<file path="config.mk">
export PLATFORM = ihp-sg13g2
export DESIGN_NAME = node_port_arbiter
export DESIGN_NICKNAME = d
export VERILOG_FILES = /design/src/rtl/node_port_arbiter.sv
export SDC_FILE = /design/constraint.sdc
export NUM_CORES = 1
export LEC_CHECK = 0
export ABC_AREA = 1
export BUFFER_PORTS_ARGS = -buffer_cell sg13g2_buf_4
export CAP_MARGIN = 0
export CORE_MARGIN = 35
export CORE_UTILIZATION = 45
export CTS_CLUSTER_DIAMETER = 80
export DETAILED_ROUTE_END_ITERATION = 16
export HOLD_SLACK_MARGIN = 0.15
export PLACE_DENSITY = 0.84
export SYNTH_ARGS = -nofsm -noshare
export SYNTH_HDL_FRONTEND = slang
export SYNTH_SLANG_ARGS = --single-unit
</file>
<file path="constraint.sdc">
create_clock -name clk -period 0.9 [get_ports clk]
set_input_delay 0.225 -clock clk [delete_from_list [all_inputs] [get_ports clk]]
set_output_delay 0.225 -clock clk [all_outputs]
set_load 0.1 [all_outputs]
</file>
<file path="src/rtl/node_port_arbiter.sv">
// node_port_arbiter
// Shares one ring-node routing controller between three traffic sources
// (right ring, left ring, local injection). A round-robin winner is accepted
// in IDLE, the instruction and its port code are latched, controller_enable
// strobes for one cycle (ISSUE), and the instruction is held (HOLD) until
// link_ready or until HOLD_TIMEOUT cycles expire.
//
// Optional build macro: RING_PRIORITY_EN
//   defined   -> ring sources (bit0/bit1) alternate between themselves; the
//                local source is served only when no ring source is requesting.
//   undefined -> plain 3-way round-robin over all sources.
module node_port_arbiter #(
  parameter int HOLD_TIMEOUT     = 15,
  parameter int NODE_IP_BITWIDTH = 3
) (
  input  logic        clk,
  input  logic        reset,
  input  logic [2:0]  in_valid,
  input  logic [31:0] in_instr0,
  input  logic [31:0] in_instr1,
  input  logic [31:0] in_instr2,
  output logic [2:0]  in_ready,
  input  logic        link_ready,
  output logic [31:0] instruction_out,
  output logic [1:0]  source_port,
  output logic        controller_enable,
  output logic        busy,
  output logic        timeout_err
);

  // The node-ID field travels inside the instruction untouched; it only has
  // to fit within the 32-bit word.
  if (NODE_IP_BITWIDTH < 1 || NODE_IP_BITWIDTH > 32) begin : g_bad_node_width
    $error("node_port_arbiter: NODE_IP_BITWIDTH must be within 1..32");
  end

  localparam bit TIMEOUT_ON  = (HOLD_TIMEOUT > 0);
  localparam int CNT_W       = (HOLD_TIMEOUT > 0) ? $clog2(HOLD_TIMEOUT + 1) : 1;
  localparam int TO_LAST_INT = (HOLD_TIMEOUT > 0) ? (HOLD_TIMEOUT - 1) : 0;
  localparam logic [CNT_W-1:0] TO_LAST = CNT_W'(TO_LAST_INT);
  localparam logic [CNT_W-1:0] CNT_MAX = {CNT_W{1'b1}};

  typedef enum logic [1:0] {
    IDLE  = 2'd0,
    ISSUE = 2'd1,
    HOLD  = 2'd2
  } state_t;

  state_t           state_q;
  logic [1:0]       rr_last_q;
  logic [CNT_W-1:0] hold_cnt_q;
  logic [CNT_W-1:0] hold_cnt_d;
  logic [31:0]      instr_q;
  logic [1:0]       port_q;
  logic             enable_q;
  logic             busy_q;
  logic             timeout_q;

  logic [2:0]       grant_s;
  logic [1:0]       grant_idx_s;
  logic [31:0]      grant_instr_s;

  // Round-robin pick: the search begins one past the last winner and wraps.
  function automatic logic [2:0] rr_pick(input logic [1:0] last, input logic [2:0] valid);
    logic [2:0] g;
    g = 3'b000;
`ifdef RING_PRIORITY_EN
    if (valid[1:0] != 2'b00) begin
      if (last == 2'd0) begin
        g = valid[1] ? 3'b010 : 3'b001;
      end else begin
        g = valid[0] ? 3'b001 : 3'b010;
      end
    end else begin
      g = valid[2] ? 3'b100 : 3'b000;
    end
`else
    case (last)
      2'd0: begin
        if (valid[1])      g = 3'b010;
        else if (valid[2]) g = 3'b100;
        else if (valid[0]) g = 3'b001;
        else               g = 3'b000;
      end
      2'd1: begin
        if (valid[2])      g = 3'b100;
        else if (valid[0]) g = 3'b001;
        else if (valid[1]) g = 3'b010;
        else               g = 3'b000;
      end
      default: begin
        if (valid[0])      g = 3'b001;
        else if (valid[1]) g = 3'b010;
        else if (valid[2]) g = 3'b100;
        else               g = 3'b000;
      end
    endcase
`endif
    return g;
  endfunction

  // One-hot grant to 2-bit source port code.
  function automatic logic [1:0] grant_to_port(input logic [2:0] g);
    logic [1:0] p;
    case (g)
      3'b001:  p = 2'b00;
      3'b010:  p = 2'b01;
      3'b100:  p = 2'b10;
      default: p = 2'b00;
    endcase
    return p;
  endfunction

  // Grant is only offered while idle; busy states never accept a request.
  always_comb begin
    grant_s = 3'b000;
    if (state_q == IDLE) begin
      grant_s = rr_pick(rr_last_q, in_valid);
    end else begin
      grant_s = 3'b000;
    end
  end

  // Winner's port code and instruction word.
  always_comb begin
    grant_idx_s   = grant_to_port(grant_s);
    grant_instr_s = 32'h0000_0000;
    case (grant_idx_s)
      2'b00:   grant_instr_s = in_instr0;
      2'b01:   grant_instr_s = in_instr1;
      default: grant_instr_s = in_instr2;
    endcase
  end

  // Saturating increment of the HOLD wait counter.
  always_comb begin
    hold_cnt_d = hold_cnt_q;
    if (hold_cnt_q != CNT_MAX) begin
      hold_cnt_d = hold_cnt_q + CNT_W'(1);
    end else begin
      hold_cnt_d = hold_cnt_q;
    end
  end

  // Arbiter FSM with registered strobe, status and payload outputs.
  always_ff @(posedge clk) begin
    if (reset) begin
      state_q    <= IDLE;
      rr_last_q  <= 2'b10;
      hold_cnt_q <= '0;
      instr_q    <= 32'h0000_0000;
      port_q     <= 2'b00;
      enable_q   <= 1'b0;
      busy_q     <= 1'b0;
      timeout_q  <= 1'b0;
    end else begin
      enable_q  <= 1'b0;
      timeout_q <= 1'b0;
      case (state_q)
        IDLE: begin
          if (grant_s != 3'b000) begin
            instr_q  <= grant_instr_s;
            port_q   <= grant_idx_s;
`ifdef RING_PRIORITY_EN
            // Local grants leave the ring alternation untouched.
            if (grant_s[2] == 1'b0) begin
              rr_last_q <= grant_idx_s;
            end else begin
              rr_last_q <= rr_last_q;
            end
`else
            rr_last_q <= grant_idx_s;
`endif
            enable_q <= 1'b1;
            busy_q   <= 1'b1;
            state_q  <= ISSUE;
          end else begin
            busy_q  <= 1'b0;
            state_q <= IDLE;
          end
        end
        ISSUE: begin
          hold_cnt_q <= '0;
          busy_q     <= 1'b1;
          state_q    <= HOLD;
        end
        HOLD: begin
          if (link_ready) begin
            busy_q  <= 1'b0;
            state_q <= IDLE;
          end else if (TIMEOUT_ON && (hold_cnt_q == TO_LAST)) begin
            hold_cnt_q <= hold_cnt_d;
            timeout_q  <= 1'b1;
            busy_q     <= 1'b0;
            state_q    <= IDLE;
          end else begin
            hold_cnt_q <= hold_cnt_d;
            busy_q     <= 1'b1;
            state_q    <= HOLD;
          end
        end
        default: begin
          busy_q  <= 1'b0;
          state_q <= IDLE;
        end
      endcase
    end
  end

  assign in_ready          = grant_s;
  assign instruction_out   = instr_q;
  assign source_port       = port_q;
  assign controller_enable = enable_q;
  assign busy              = busy_q;
  assign timeout_err       = timeout_q;

endmodule

</file>
# Word-level counts from Yosys, hierarchy flattened
# Cells that the tools add are included.
# word_totals
reg_bits,45
input_bits,102
output_inout_bits,40
word_cells,55
# classes
n_addsub,1
eq_ne,10
n_mux,25
bitwise,2
reduce_logical,9
# op_table
cell,count
32-bit one-hot mux with 2 select lines,1
3-bit 2-to-1 mux,7
2-bit 2-to-1 mux,4
4-bit 2-to-1 mux,2
4-bit one-hot mux with 2 select lines,1
2-bit by 1-bit == test with 1-bit output (second input constant),3
2-bit zero test,3
1-bit 2-to-1 mux,6
2-bit one-hot mux with 3 select lines,1
3-bit one-hot mux with 2 select lines,1
4-bit by 1-bit adder with 4-bit output (second input constant),1
4-bit == test (second input constant),1
2-bit != test (second input constant),2
4-bit != test (second input constant),1
2-bit one-hot mux with 2 select lines,1
3-bit by 2-bit == test with 1-bit output (second input constant),1
3-bit == test (second input constant),1
1-bit one-hot mux with 3 select lines,1
3-bit AND reduction,1
3-bit nonzero test,1
3-bit OR reduction,1
2-bit == test (second input constant),1
1-bit NOT,2
2-bit AND reduction,1
other kinds (2),2

# Depth between registers and ports, before layout
# Gate-level depths: netlist of run 1.
# logic_depth
ltp_word,9
depth_mapped,11
mapped_depth_nobuf,9

# Worst setup path before layout of run 1
# No wires, ideal clock.
# synth_path
kind,input to output
startpoint,in in_valid[0]
endpoint,out in_ready[2]
t_arrival_ns,0.986
required_ns,0.675
path_slack_ns,-0.311
path_stages,6
cell_sequence,o21ai_1 > buf_1 > nand2_2 > buf_4 > buf_4 > inv_1
# synth_via
elab_chain_len,3
# synth_lines
item,line_no,source
"start, declared",18,"input logic [2:0] in_valid,"
3-bit 2-to-1 mux,92,if (valid[0]) g = 3'b001;
3-bit one-hot mux with 2 select lines,78,case (last)
3-bit 2-to-1 mux,117,if (state_q == IDLE) begin
"end, declared",22,"output logic [2:0] in_ready,"
# No other way between the ends.

# Worst setup path after layout of run 1
# layout_path
startpoint,reg rr_last_q[0]
endpoint,reg instr_q[27] (netlist: instruction_out[27])
# layout_via
elab_chain_len,7
word_cells_on_any_way,12
classes_between,4 x eq/ne; 4 x mux; 4 x reduce/logical
# layout_lines
item,line_no,source
"start, declared",50,logic [1:0] rr_last_q;
"start signal, assigned",172,rr_last_q <= grant_idx_s;
2-bit by 1-bit == test with 1-bit output or 2-bit zero test (tied branches),78,
3-bit one-hot mux with 2 select lines (*),78,
3-bit 2-to-1 mux (*),117,
3-bit == test or 3-bit by 2-bit == test with 1-bit output (tied branches),105,case (g)
2-bit one-hot mux with 2 select lines,105,
2-bit by 1-bit == test with 1-bit output or 2-bit zero test (tied branches),128,case (grant_idx_s)
32-bit one-hot mux with 2 select lines,128,
"end signal, assigned",162,instr_q <= grant_instr_s;
"end, declared",53,logic [31:0] instr_q;
# Every way passes the cells marked *; elsewhere a longest branch is shown, timed or not.
# A chain may end at the register's enable or synchronous reset.

==> metrics.yaml, run 1 <==
flow_run:
  cap_viol_max_count: 0
cts:
  clockRootBuffer: "sg13g2_buf_4"
  cts_buffer_count: 9
  clock_sinks: 44
  path_clk_slew_ns: 0.05
  clk_path_buf_depth: 2
  clock_tree.htree_level_count: 3
  cts_tree: "built"
  insertion_delay_ns: 0.23
grt:
  gr-usage-all-layers_pct: 7.484
  grt_max_degree: 9
  antenna_violations_before_repair: 0
  number_of_global_route_vias_before_repair: 3623
  global_route.overflow_total: 0
  grt_first_pass_wirelength_microns: 26390
critical_path:
  cp_top_family: "simple AND/OR/NAND/NOR gates"
  regToRegEndpoint: "instruction_out[27]$_SDFFE_PP0P_"
  worstPathRequired_ns: 1.01
  ff2ff_path_depth: 10
  cp_slowest_cell: "sg13g2_dfrbpq_1"
  worst_setup_path_end_kind: "flop"
  kind_of_start_point_of_the_critical_path: "flop"
  critical_path.max_stage_delay_ns: 0.20
  critPathMostFrequentCell: "sg13g2_nand2_2"
  path_class: "flop to flop"
  data_arrival_time_of_the_critical_path_ns: 1.34
  cp_cell_sequence: "inv_1 > nand3_1 > nand2_2 > nand2_2 > buf_8 > buf_16 > buf_2 > o21ai_1 > nor2_2 > nor2_1"
  r2r_slack_ns: -0.33
  cp_max_fo: 8
  regToRegStartpoint: "rr_last_q[0]$_SDFFE_PP0P_"
  worstPathBufferInverterCount: 4
route:
  drt_first_iter_violations: 234
  wl_per_cell_microns: 26.72
  drt-vias-per-instance: 5.317
  detail-route-antenna-nets: 0
  dr_pass1_iterations: 5
  vias: 3855
  drt_drc_violations_left: 0
  routed_wirelength_microns: 19370
yosys:
  muxShareOfSynthArea_pct: 0
  flip_flop_and_latch_count_after_synthesis: 44
  synthCells: 459
  yosys.area_share.simple_pct: 30.63
  ys_warn_count: 1
  syn_avg_cell_area_sq_um: 11.76
  synth_xor_area_share_pct: 0
  synth.distinct_cells: 18
  synth_comb_area_leader: "simple AND/OR/NAND/NOR gates"
  synth_compound_area_share_pct: 12.98
  synth_area_sq_um: 5396
  seq_area_frac_synth_pct: 39.95
floorplanning:
  core_sq_um: 11580
  design.die.area_sq_um: 32220
  initial_cell_density_of_the_core_pct: 46.59
  die_x_microns: 179.5
  tap-cell-count: 0
  floorplan.die.height_microns: 179.5
  ioPinCount: 142
  floorplan.rows: 28
layout:
  num-nets-final: 825
  area.growth.synth_to_final_pct: 75.82
  layout_common_cells: "sg13g2_buf_4 (152), sg13g2_inv_1 (106), sg13g2_nor2_1 (56)"
  multi_input_area_sq_um: 2605
  nFillCells: 456
  leading_cell_type_in_the_layout_fill_and_taps_excluded: "sg13g2_buf_4"
  layout.area.seq_sq_um: 2163
  drive_above_1_share_pct: 39.17
  antenna_diode_instance_count: 0
sta:
  layout_worst_path_cycle_share_pct: 136.5
  worst_pin_slew_ns: 0.1963
  max_freq_mhz: 813.9
  final_critical_path_setup_slack_ns: -0.3287
  skew_ns: 0.007107
  slew_headroom_pct: 92.17
  slew_violations: 0
  finalHoldViolCount: 0
  report.final.setup_viol: 44
  fin_crit_ns: 1.229
  setup_repair_after_global_routing_missed_its_margin: "yes"
  fanout_violations: 0
  whs_ns: 0.2466
pwr:
  pwr_density_cell_nw_per_um2: 957.6
  post-layout-total-power_mw: 9.085
  ir_worst_vdd_mv: 14.91
  seqPwrFrac_pct: 36.9
  switchingPower_mw: 3.553
  combPwrFrac_pct: 53.9
  share_clk_of_total_power_pct: 9.3
  netSwitchingFraction_pct: 39.11
  internal-power_mw: 5.532
  static-leakage-power_nw: 229.8
worst_hold_path:
  hold_depth: 5
  worst_hold_path.endpoint: "instruction_out[20]$_SDFFE_PP0P_"
  hold_path_class: "input port to flop"
  holdCritStartpoint: "in_instr0[20]"
run_status:
  result_of_the_run: "complete, but fails checks"
  violations: "negative setup slack"
place:
  dpl.hpwl_microns: 14920
  finalWeightedCongestion: 0.5856
  numPortBuffers: 141
cell type report:
type | count | share of cell area [%]
Timing Repair Buffer | 242 | 38.27
Multi-Input combinational cell | 275 | 27.46
Sequential cell | 44 | 22.80
Inverter | 107 | 6.502
Tie cell | 44 | 3.366
Clock buffer | 9 | 1.377
Clock inverter | 4 | 0.2295
through the flow:
step	cell area, sq um	TNS [ns]	cells	worst slack [ns]	utilization (%)
6_report	9488	-11.75	725	-0.3287	81.91
3_5_place_dp	8288	-13.60	688	-0.3913	71.55
5_1_grt	9488	-15.01	725	-0.4044	81.91
3_3_place_gp	8288	-11.35	688	-0.3243	71.55
4_1_cts	9027	-9.637	715	-0.2770	77.93
2_1_floorplan	5799	-1.818	502	-0.05819	-
worst max path at each step:
stage / depth (start not counted) / start / endpoint / slack [ns]
after floorplan: 9 / state_q[0]$_SDFF_PP0_ / instruction_out[10]$_SDFFE_PP0P_ / -0.06
after global placement: 11 / in_valid[1] / instruction_out[4]$_SDFFE_PP0P_ / -0.32
after detailed placement: 11 / in_valid[1] / instruction_out[21]$_SDFFE_PP0P_ / -0.39
after CTS: 7 / state_q[0]$_SDFF_PP0_ / in_ready[2] / -0.28
after global routing: 10 / rr_last_q[0]$_SDFFE_PP0P_ / instruction_out[22]$_SDFFE_PP0P_ / -0.40
final: 10 / rr_last_q[0]$_SDFFE_PP0P_ / instruction_out[27]$_SDFFE_PP0P_ / -0.33
synth_stat cells:
library cell     number  area [sq um]
sg13g2_nand4_1       35         381.0
sg13g2_a21oi_1       40         362.9
sg13g2_a22oi_1        1         10.85
sg13g2_dfrbpq_1      44          2156
sg13g2_o21ai_1       36         326.6
sg13g2_nor2b_1        3         27.22
sg13g2_inv_2          1         7.258
sg13g2_buf_2         11         99.79
sg13g2_nor4_1         1         10.89
sg13g2_nand3_1       34         308.4
sg13g2_tiehi          1         7.258
sg13g2_nand2_1       47         341.1
sg13g2_inv_1        106         577.0
sg13g2_buf_4          6         87.09
sg13g2_nor2_2         2         21.77
sg13g2_buf_1         15         108.9
sg13g2_nor2_1        73         529.8
sg13g2_nand2_2        3         32.66
kinds of logic (layout without fill, tap and decap cells):
kind of cell           Yosys count  in the layout
AO/OA/AOI/OAI                   77             77
flip-flops                      44             44
buffers and inverters          139            362
other                            1             44
AND/OR/NAND/NOR                198            198
power groups by stage:
stage                     logic, mW  clock network (mW)  registers [mW]
after floorplan                1.41                   0            4.63
after global placement         3.98                   0            3.36
after detailed placement       4.06                   0            3.38
after CTS                      4.55               0.854            3.34
after global routing           5.19               0.940            3.37
final                          4.89               0.842            3.35
flip-flops by register name, indices dropped and copies added (netlist names):
register / count
controller_enable: 1
rr_last_q: 2
instruction_out: 32
timeout_err: 1
source_port: 1
busy: 1
hold_cnt_q: 4
state_q: 2
repair_timing:
action / CTS / global route
pin swaps: 18 / 18
gates resized for setup: 61 / 63
endpoints found under the hold margin: 5 / 0
hold buffers: 3 / 0
setup buffers: 12 / 10
endpoints found under the setup margin: 45 / 47
metal layers:
layer,up-vias,wire (microns),part of all wire (%),track usage (%)
Metal1,1968,-,-,-
Metal2,1711,10150,52,18.65
Metal3,172,8142,42,11.89
Metal4,4,1044,5.4,0.1252
Metal5,-,39,0.20,0
worst register-to-register path, stage delays in order, from the launching register on:
cell and delay [ns]:
sg13g2_dfrbpq_1 0.20, sg13g2_inv_1 0.04, sg13g2_nand3_1 0.14, sg13g2_nand2_2 0.06, sg13g2_nand2_2 0.08, sg13g2_buf_8 0.09
sg13g2_buf_16 0.07, sg13g2_buf_2 0.12, sg13g2_o21ai_1 0.15, sg13g2_nor2_2 0.08, sg13g2_nor2_1 0.07
Power figures use the tool's default switching activity.
==> run 2: changes to the inputs <==
==> constraint.sdc (replaced) <==
create_clock -name clk -period 1.1 [get_ports clk]
set_input_delay 0.275 -clock clk [delete_from_list [all_inputs] [get_ports clk]]
set_output_delay 0.275 -clock clk [all_outputs]
set_load 0.1 [all_outputs]
==> run 2 against run 1 <==
Against the previous run:
- critical endpoint is now in_ready[2]
- clock power fell by 19%
- count of clock-buffer cells in the layout did not move
- final cell count fell by 2.5%
- setup slack improved by 0.20 ns
- via count fell by 4.2%
- largest cell class unchanged
- routed wire length fell by 2.0%
- the run still ends with negative setup slack unresolved
- die area did not move
- non-clock buffer count fell by 18
==> metrics.yaml, run 2 (synthesis results as in run 1) <==
worst_hold_path:
  holdCritStartpoint: "link_ready"
  hold_path_class: "input port to flop"
  hold_depth: 2  # -3
  worst_hold_path.endpoint: "timeout_err$_SDFF_PP0_"
cts:
  path_clk_slew_ns: 0.05  # about the same
  clk_path_buf_depth: 2  # unchanged
  insertion_delay_ns: 0.23  # about the same
  clockRootBuffer: "sg13g2_buf_4"
  clock_tree.htree_level_count: 3  # unchanged
  cts_buffer_count: 9  # unchanged
  clock_sinks: 44  # unchanged
  cts_tree: "built"
floorplanning:
  initial_cell_density_of_the_core_pct: 46.59  # unchanged
  design.die.area_sq_um: 32220  # unchanged
  core_sq_um: 11580  # unchanged
  floorplan.rows: 28  # unchanged
  die_x_microns: 179.5  # unchanged
  floorplan.die.height_microns: 179.5  # unchanged
  tap-cell-count: 0  # unchanged
  ioPinCount: 142  # unchanged
pwr:
  pwr_density_cell_nw_per_um2: 796.2  # -17%
  ir_worst_vdd_mv: 19.54  # +31%
  static-leakage-power_nw: 238.3  # +3.7%
layout:
  drive_above_1_share_pct: 38.61  # -0.56 points
  stdcell_count: 707  # -2.5%
  leading_cell_type_in_the_layout_fill_and_taps_excluded: "sg13g2_buf_4"
  layout_common_cells: "sg13g2_buf_4 (157), sg13g2_inv_1 (106), sg13g2_nor2_1 (59)"
  area.growth.synth_to_final_pct: 71.86
  largest_register_ffs: 32  # unchanged
  antenna_diode_instance_count: 0  # unchanged
  num-nets-final: 807  # -2.2%
grt:
  grt_max_degree: 9  # unchanged
  gr-usage-all-layers_pct: 7.751  # +0.27 points
  antenna_violations_before_repair: 0  # unchanged
  grt_first_pass_wirelength_microns: 27370  # +3.7%
  global_route.overflow_total: 0  # unchanged
  number_of_global_route_vias_before_repair: 3710  # +2.4%
place:
  numPortBuffers: 141  # unchanged
  dpl.hpwl_microns: 15270  # +2.3%
  detailedPlace.worstSlack_ns: -0.1881  # +0.2032 ns
  dp.cells: 675  # -1.9%
  finalWeightedCongestion: 0.5869  # +0.22%
critical_path:
  cp_cell_sequence: "buf_2 > nor2_2 > nor2_2 > nand2_2 > buf_8 > inv_8 > buf_16"
  data_arrival_time_of_the_critical_path_ns: 0.96  # -0.38 ns
  r2r_slack_ns: -0.12  # +0.21 ns
  kind_of_start_point_of_the_critical_path: "flop"
  regToRegEndpoint: "instruction_out[27]$_SDFFE_PP0P_"
  path_class: "flop to output pin"
  cp_max_fo: 3  # -5
  regToRegStartpoint: "rr_last_q[0]$_SDFFE_PP0P_"
  cp_slowest_cell: "sg13g2_dfrbpq_2"
  critical_path.max_stage_delay_ns: 0.21  # about the same
  worstPathRequired_ns: 0.82  # -0.19 ns
  critPathMostFrequentCell: "sg13g2_nor2_2"
  ff2ff_path_depth: 12  # +2
  worst_setup_path_end_kind: "output pin"
sta:
  skew_ns: 0.005687  # -0.001420 ns
  final_critical_path_setup_slack_ns: -0.1302  # +0.1985 ns
  slew_violations: 0  # unchanged
  setup_repair_after_global_routing_missed_its_margin: "yes"
  report.final.setup_viol: 39  # -11%
  max_freq_mhz: 812.9
  fanout_violations: 0  # unchanged
  slew_headroom_pct: 92.23  # about the same
  fin_crit_ns: 1.230
  finalHoldViolCount: 0  # unchanged
  worst_pin_slew_ns: 0.1948  # -0.001528 ns
  layout_worst_path_cycle_share_pct: 111.8
route:
  drt_first_iter_violations: 181  # -23%
  wl_per_cell_microns: 26.84  # +0.45%
  drt-vias-per-instance: 5.222  # -1.8%
  dr_pass1_iterations: 4  # -1
  routed_wirelength_microns: 18980  # -2.0%
  detail-route-antenna-nets: 0  # unchanged
  drt_drc_violations_left: 0  # unchanged
  vias: 3692  # -4.2%
run_status:
  violations: "negative setup slack"
  result_of_the_run: "complete, but fails checks"
flow_run:
  cap_viol_max_count: 0  # unchanged
## run 2: where the power goes
| group | switching [mW] | internal (mW) | total (mW) |
|---|---|---|---|
| registers | 0.124 | 2.62 | 2.74 |
| logic | 2.41 | 1.55 | 3.96 |
| clock network | 0.368 | 0.312 | 0.680 |
## run 2: metrics by stage
step	TNS (ns)	hold slack, ns	utilization, %	instance area, sq um	power, mW
after floorplan	-0.07477	0.2698	-	5723	4.886
after global placement	-3.782	0.2838	70.27	8139	5.949
after detailed placement	-5.236	0.2892	70.27	8139	6.027
after CTS	-1.186	0.1736	79.68	9230	7.337
after global routing	-5.700	0.1721	80.06	9273	7.715
final	-3.148	0.1956	80.06	9273	7.384
## run 2: worst max-delay path by stage
stage,slack [ns],cells past startpoint,to,from
2_1_floorplan,-0.07,6,in_ready[2],in_valid[0]
4_1_cts,-0.12,7,in_ready[2],state_q[0]$_SDFF_PP0_
3_5_place_dp,-0.19,11,instruction_out[4]$_SDFFE_PP0P_,in_valid[2]
3_3_place_gp,-0.13,9,in_ready[1],in_valid[1]
5_1_grt,-0.20,7,in_ready[2],state_q[1]$_SDFF_PP0_
6_report,-0.13,7,in_ready[2],rr_last_q[0]$_SDFFE_PP0P_
## run 2: timing repair
item	CTS	global route
hold buffers	0	0
setup buffers	18	2
setup endpoints to repair	35	44
pin swaps	43	7
resized for setup	118	7
## run 2: layout make-up
cell class	count	area, sq um
Fill cell	476	2310
Timing Repair Buffer	224	3424
Sequential cell	44	2161
Clock inverter	4	21.77
Tie cell	44	319.3
Inverter	107	616.9
Multi-Input combinational cell	275	2600
Clock buffer	9	130.6
## run 2: worst max-delay path, delay by kind of cell, from the launching register on
kind | cells | cell delay, ns
AND/OR/NAND/NOR | 3 | 0.21
flip-flops | 1 | 0.21
buffers and inverters | 4 | 0.31
## run 2: routing by layer
layer   track usage [%]  routed length (microns)
Metal5                0                       17
Metal2            19.55                    10180
Metal4                0                      518
Metal3            12.23                     8258
==> run 3: changes to the inputs <==
--- a/config.mk
+++ b/config.mk
@@ -14,6 +14,7 @@
 export DETAILED_ROUTE_END_ITERATION = 16
 export HOLD_SLACK_MARGIN = 0.15
 export PLACE_DENSITY = 0.84
+export RECOVER_POWER = 50
 export SYNTH_ARGS = -nofsm -noshare
 export SYNTH_HDL_FRONTEND = slang
 export SYNTH_SLANG_ARGS = --single-unit
==> run 3 against run 2 <==
Against the previous run:
- global-route usage did not move
- clock skew shrank 0.0015 ns
- register-to-register slack is essentially flat
- largest power group unchanged
- combinational power fell by 2%
- sequential power is essentially flat
- the flow still finishes with violations (negative setup slack)
- die area unchanged
- sequential share of layout area grew 0.28 points
==> metrics.yaml, run 3 (synthesis results as in run 1) <==
layout:
  layout_common_cells: "sg13g2_buf_4 (137), sg13g2_inv_1 (106), sg13g2_nor2_1 (59)"
  area.growth.synth_to_final_pct: 69.84
  drive_above_1_share_pct: 38.61  # unchanged
  utilization_pct: 79.12  # -0.94 points
  finish.instance_area_sq_um: 9165  # -1.2%
  nFillCells: 503  # +5.7%
  num-nets-final: 807  # unchanged
  leading_cell_type_in_the_layout_fill_and_taps_excluded: "sg13g2_buf_4"
  stdcell_count: 707  # unchanged
  largest_register_ffs: 32  # unchanged
  antenna_diode_instance_count: 0  # unchanged
sta:
  max_freq_mhz: 813.2  # about the same
  final_critical_path_setup_slack_ns: -0.1297  # +0.0004760 ns
  totalNegativeSetupSlack_ns: -3.105  # +0.04234 ns
  finalHoldViolCount: 0  # unchanged
  fin_crit_ns: 1.230  # -0.0004760 ns
  slew_violations: 0  # unchanged
  whs_ns: 0.1938  # -0.001829 ns
  report.final.setup_viol: 40  # +2.6%
  layout_worst_path_cycle_share_pct: 111.8  # about the same
  fanout_violations: 0  # unchanged
  skew_ns: 0.004177  # -0.001510 ns
  worst_pin_slew_ns: 0.2379  # +0.04314 ns
  setup_repair_after_global_routing_missed_its_margin: "yes"
  slew_headroom_pct: 90.51  # -1.7 points
critical_path:
  critical_path.max_stage_delay_ns: 0.20  # about the same
  path_class: "flop to output pin"
  cp_cell_sequence: "nor2_2 > nand2_2 > nor2_2 > nand2_2 > buf_8 > inv_8 > buf_16"
  worst_setup_path_end_kind: "output pin"
  data_arrival_time_of_the_critical_path_ns: 0.95  # about the same
  cp_max_fo: 3  # unchanged
  kind_of_start_point_of_the_critical_path: "flop"
  cp_slowest_cell: "sg13g2_dfrbpq_2"
  worstPathRequired_ns: 0.82  # about the same
grt:
  global_route.overflow_total: 0  # unchanged
  antenna_violations_before_repair: 0  # unchanged
  grt_max_degree: 9  # unchanged
  grt_first_pass_wirelength_microns: 27370  # unchanged
  gr-usage-all-layers_pct: 7.751  # unchanged
  number_of_global_route_vias_before_repair: 3710  # unchanged
floorplanning:
  floorplan.die.height_microns: 179.5  # unchanged
  die_x_microns: 179.5  # unchanged
  initial_cell_density_of_the_core_pct: 46.59  # unchanged
  floorplan.rows: 28  # unchanged
  ioPinCount: 142  # unchanged
  tap-cell-count: 0  # unchanged
  core_sq_um: 11580  # unchanged
  design.die.area_sq_um: 32220  # unchanged
cts:
  clk_path_buf_depth: 2  # unchanged
  cts_tree: "built"
  path_clk_slew_ns: 0.04  # about the same
  clock_sinks: 44  # unchanged
  cts_buffer_count: 9  # unchanged
  clock_tree.htree_level_count: 3  # unchanged
  insertion_delay_ns: 0.23  # about the same
  cts_hold_repair.buffers: 0  # unchanged
  clockRootBuffer: "sg13g2_buf_4"
place:
  dp.cells: 675  # unchanged
  finalWeightedCongestion: 0.5869  # unchanged
  post_dp_cell_area_sq_um: 8139  # unchanged
  numPortBuffers: 141  # unchanged
  dpl.hpwl_microns: 15270  # unchanged
  detailedPlace.worstSlack_ns: -0.1881  # unchanged
route:
  wl_per_cell_microns: 26.94  # +0.36%
  drt_drc_violations_left: 0  # unchanged
  drt_first_iter_violations: 190  # +5.0%
  routed-wl-metal3_microns: 8285  # +0.33%
  drt-vias-per-instance: 5.226  # about the same
  vias: 3695  # +0.081%
  routedLengthmetal2_microns: 10200  # +0.17%
  metal4WireLength_microns: 560  # +8.1%
  routed_wirelength_microns: 19040  # +0.36%
  detail-route-antenna-nets: 0  # unchanged
  dr_pass1_iterations: 4  # unchanged
run_status:
  result_of_the_run: "complete, but fails checks"
  violations: "negative setup slack"
pwr:
  pwr_density_cell_nw_per_um2: 796.7  # about the same
  post-layout-total-power_mw: 7.302  # -1.1%
  ir_worst_vdd_mv: 19.13  # -2.1%
  static-leakage-power_nw: 238.1  # -0.11%
flow_run:
  cap_viol_max_count: 0  # unchanged
worst_hold_path:
  hold_path_class: "input port to flop"
==> run 3: cell types whose count changed in the layout (fill, tap and decap cells not counted) <==
cell / delta
sg13g2_buf_2: +20
sg13g2_buf_4: -20
==> run 3: worst max-delay path, delay by kind of cell (launching register included) <==
| family | cells | cell delay [ns] |
|---|---|---|
| flops | 1 | 0.20 |
| simple gates | 4 | 0.31 |
| buf+inv | 3 | 0.22 |
==> run 3: worst paths after layout <==
kind,slack (ns),to,start,cells after the start
worst max-delay path,-0.13,in_ready[2],state_q[1]$_SDFF_PP0_,7
worst min-delay path,0.19,timeout_err$_SDFF_PP0_,link_ready,2
worst max register to register,-0.12,instruction_out[27]$_SDFFE_PP0P_,rr_last_q[0]$_SDFFE_PP0P_,12
worst min register to register,0.30,hold_cnt_q[2]$_SDFFE_PP0P_,hold_cnt_q[2]$_SDFFE_PP0P_,2
==> run 3: timing repair <==
action / 4_1_cts / 5_1_grt
gates cloned: 0 / 0
setup endpoints to repair: 35 / 44
setup buffers: 18 / 2
resized for setup: 118 / 7
pin swaps: 43 / 7
==> run 3: where the power goes <==
part	switching, mW	internal [mW]
combinational	2.41	1.48
sequential	0.118	2.62
clock	0.366	0.312
total	2.89	4.41
==> run 3: cell type report <==
type,count,area (sq um),area share (%)
sequential,44,2161,23.58
clock inverter,4,21.77,0.2376
inverter,107,616.9,6.731
multi-input combinational,275,2600,28.37
tie,44,319.3,3.484
timing repair buffer,224,3315,36.17
clock buffer,9,130.6,1.425
==> run 3: per-layer routing <==
metal	vias up	GRT usage [%]	share of wire, %
Metal4	0	0	2.9
Metal3	114	12.23	44
Metal2	1658	19.55	54
Metal5	-	0	0
Metal1	1923	-	-
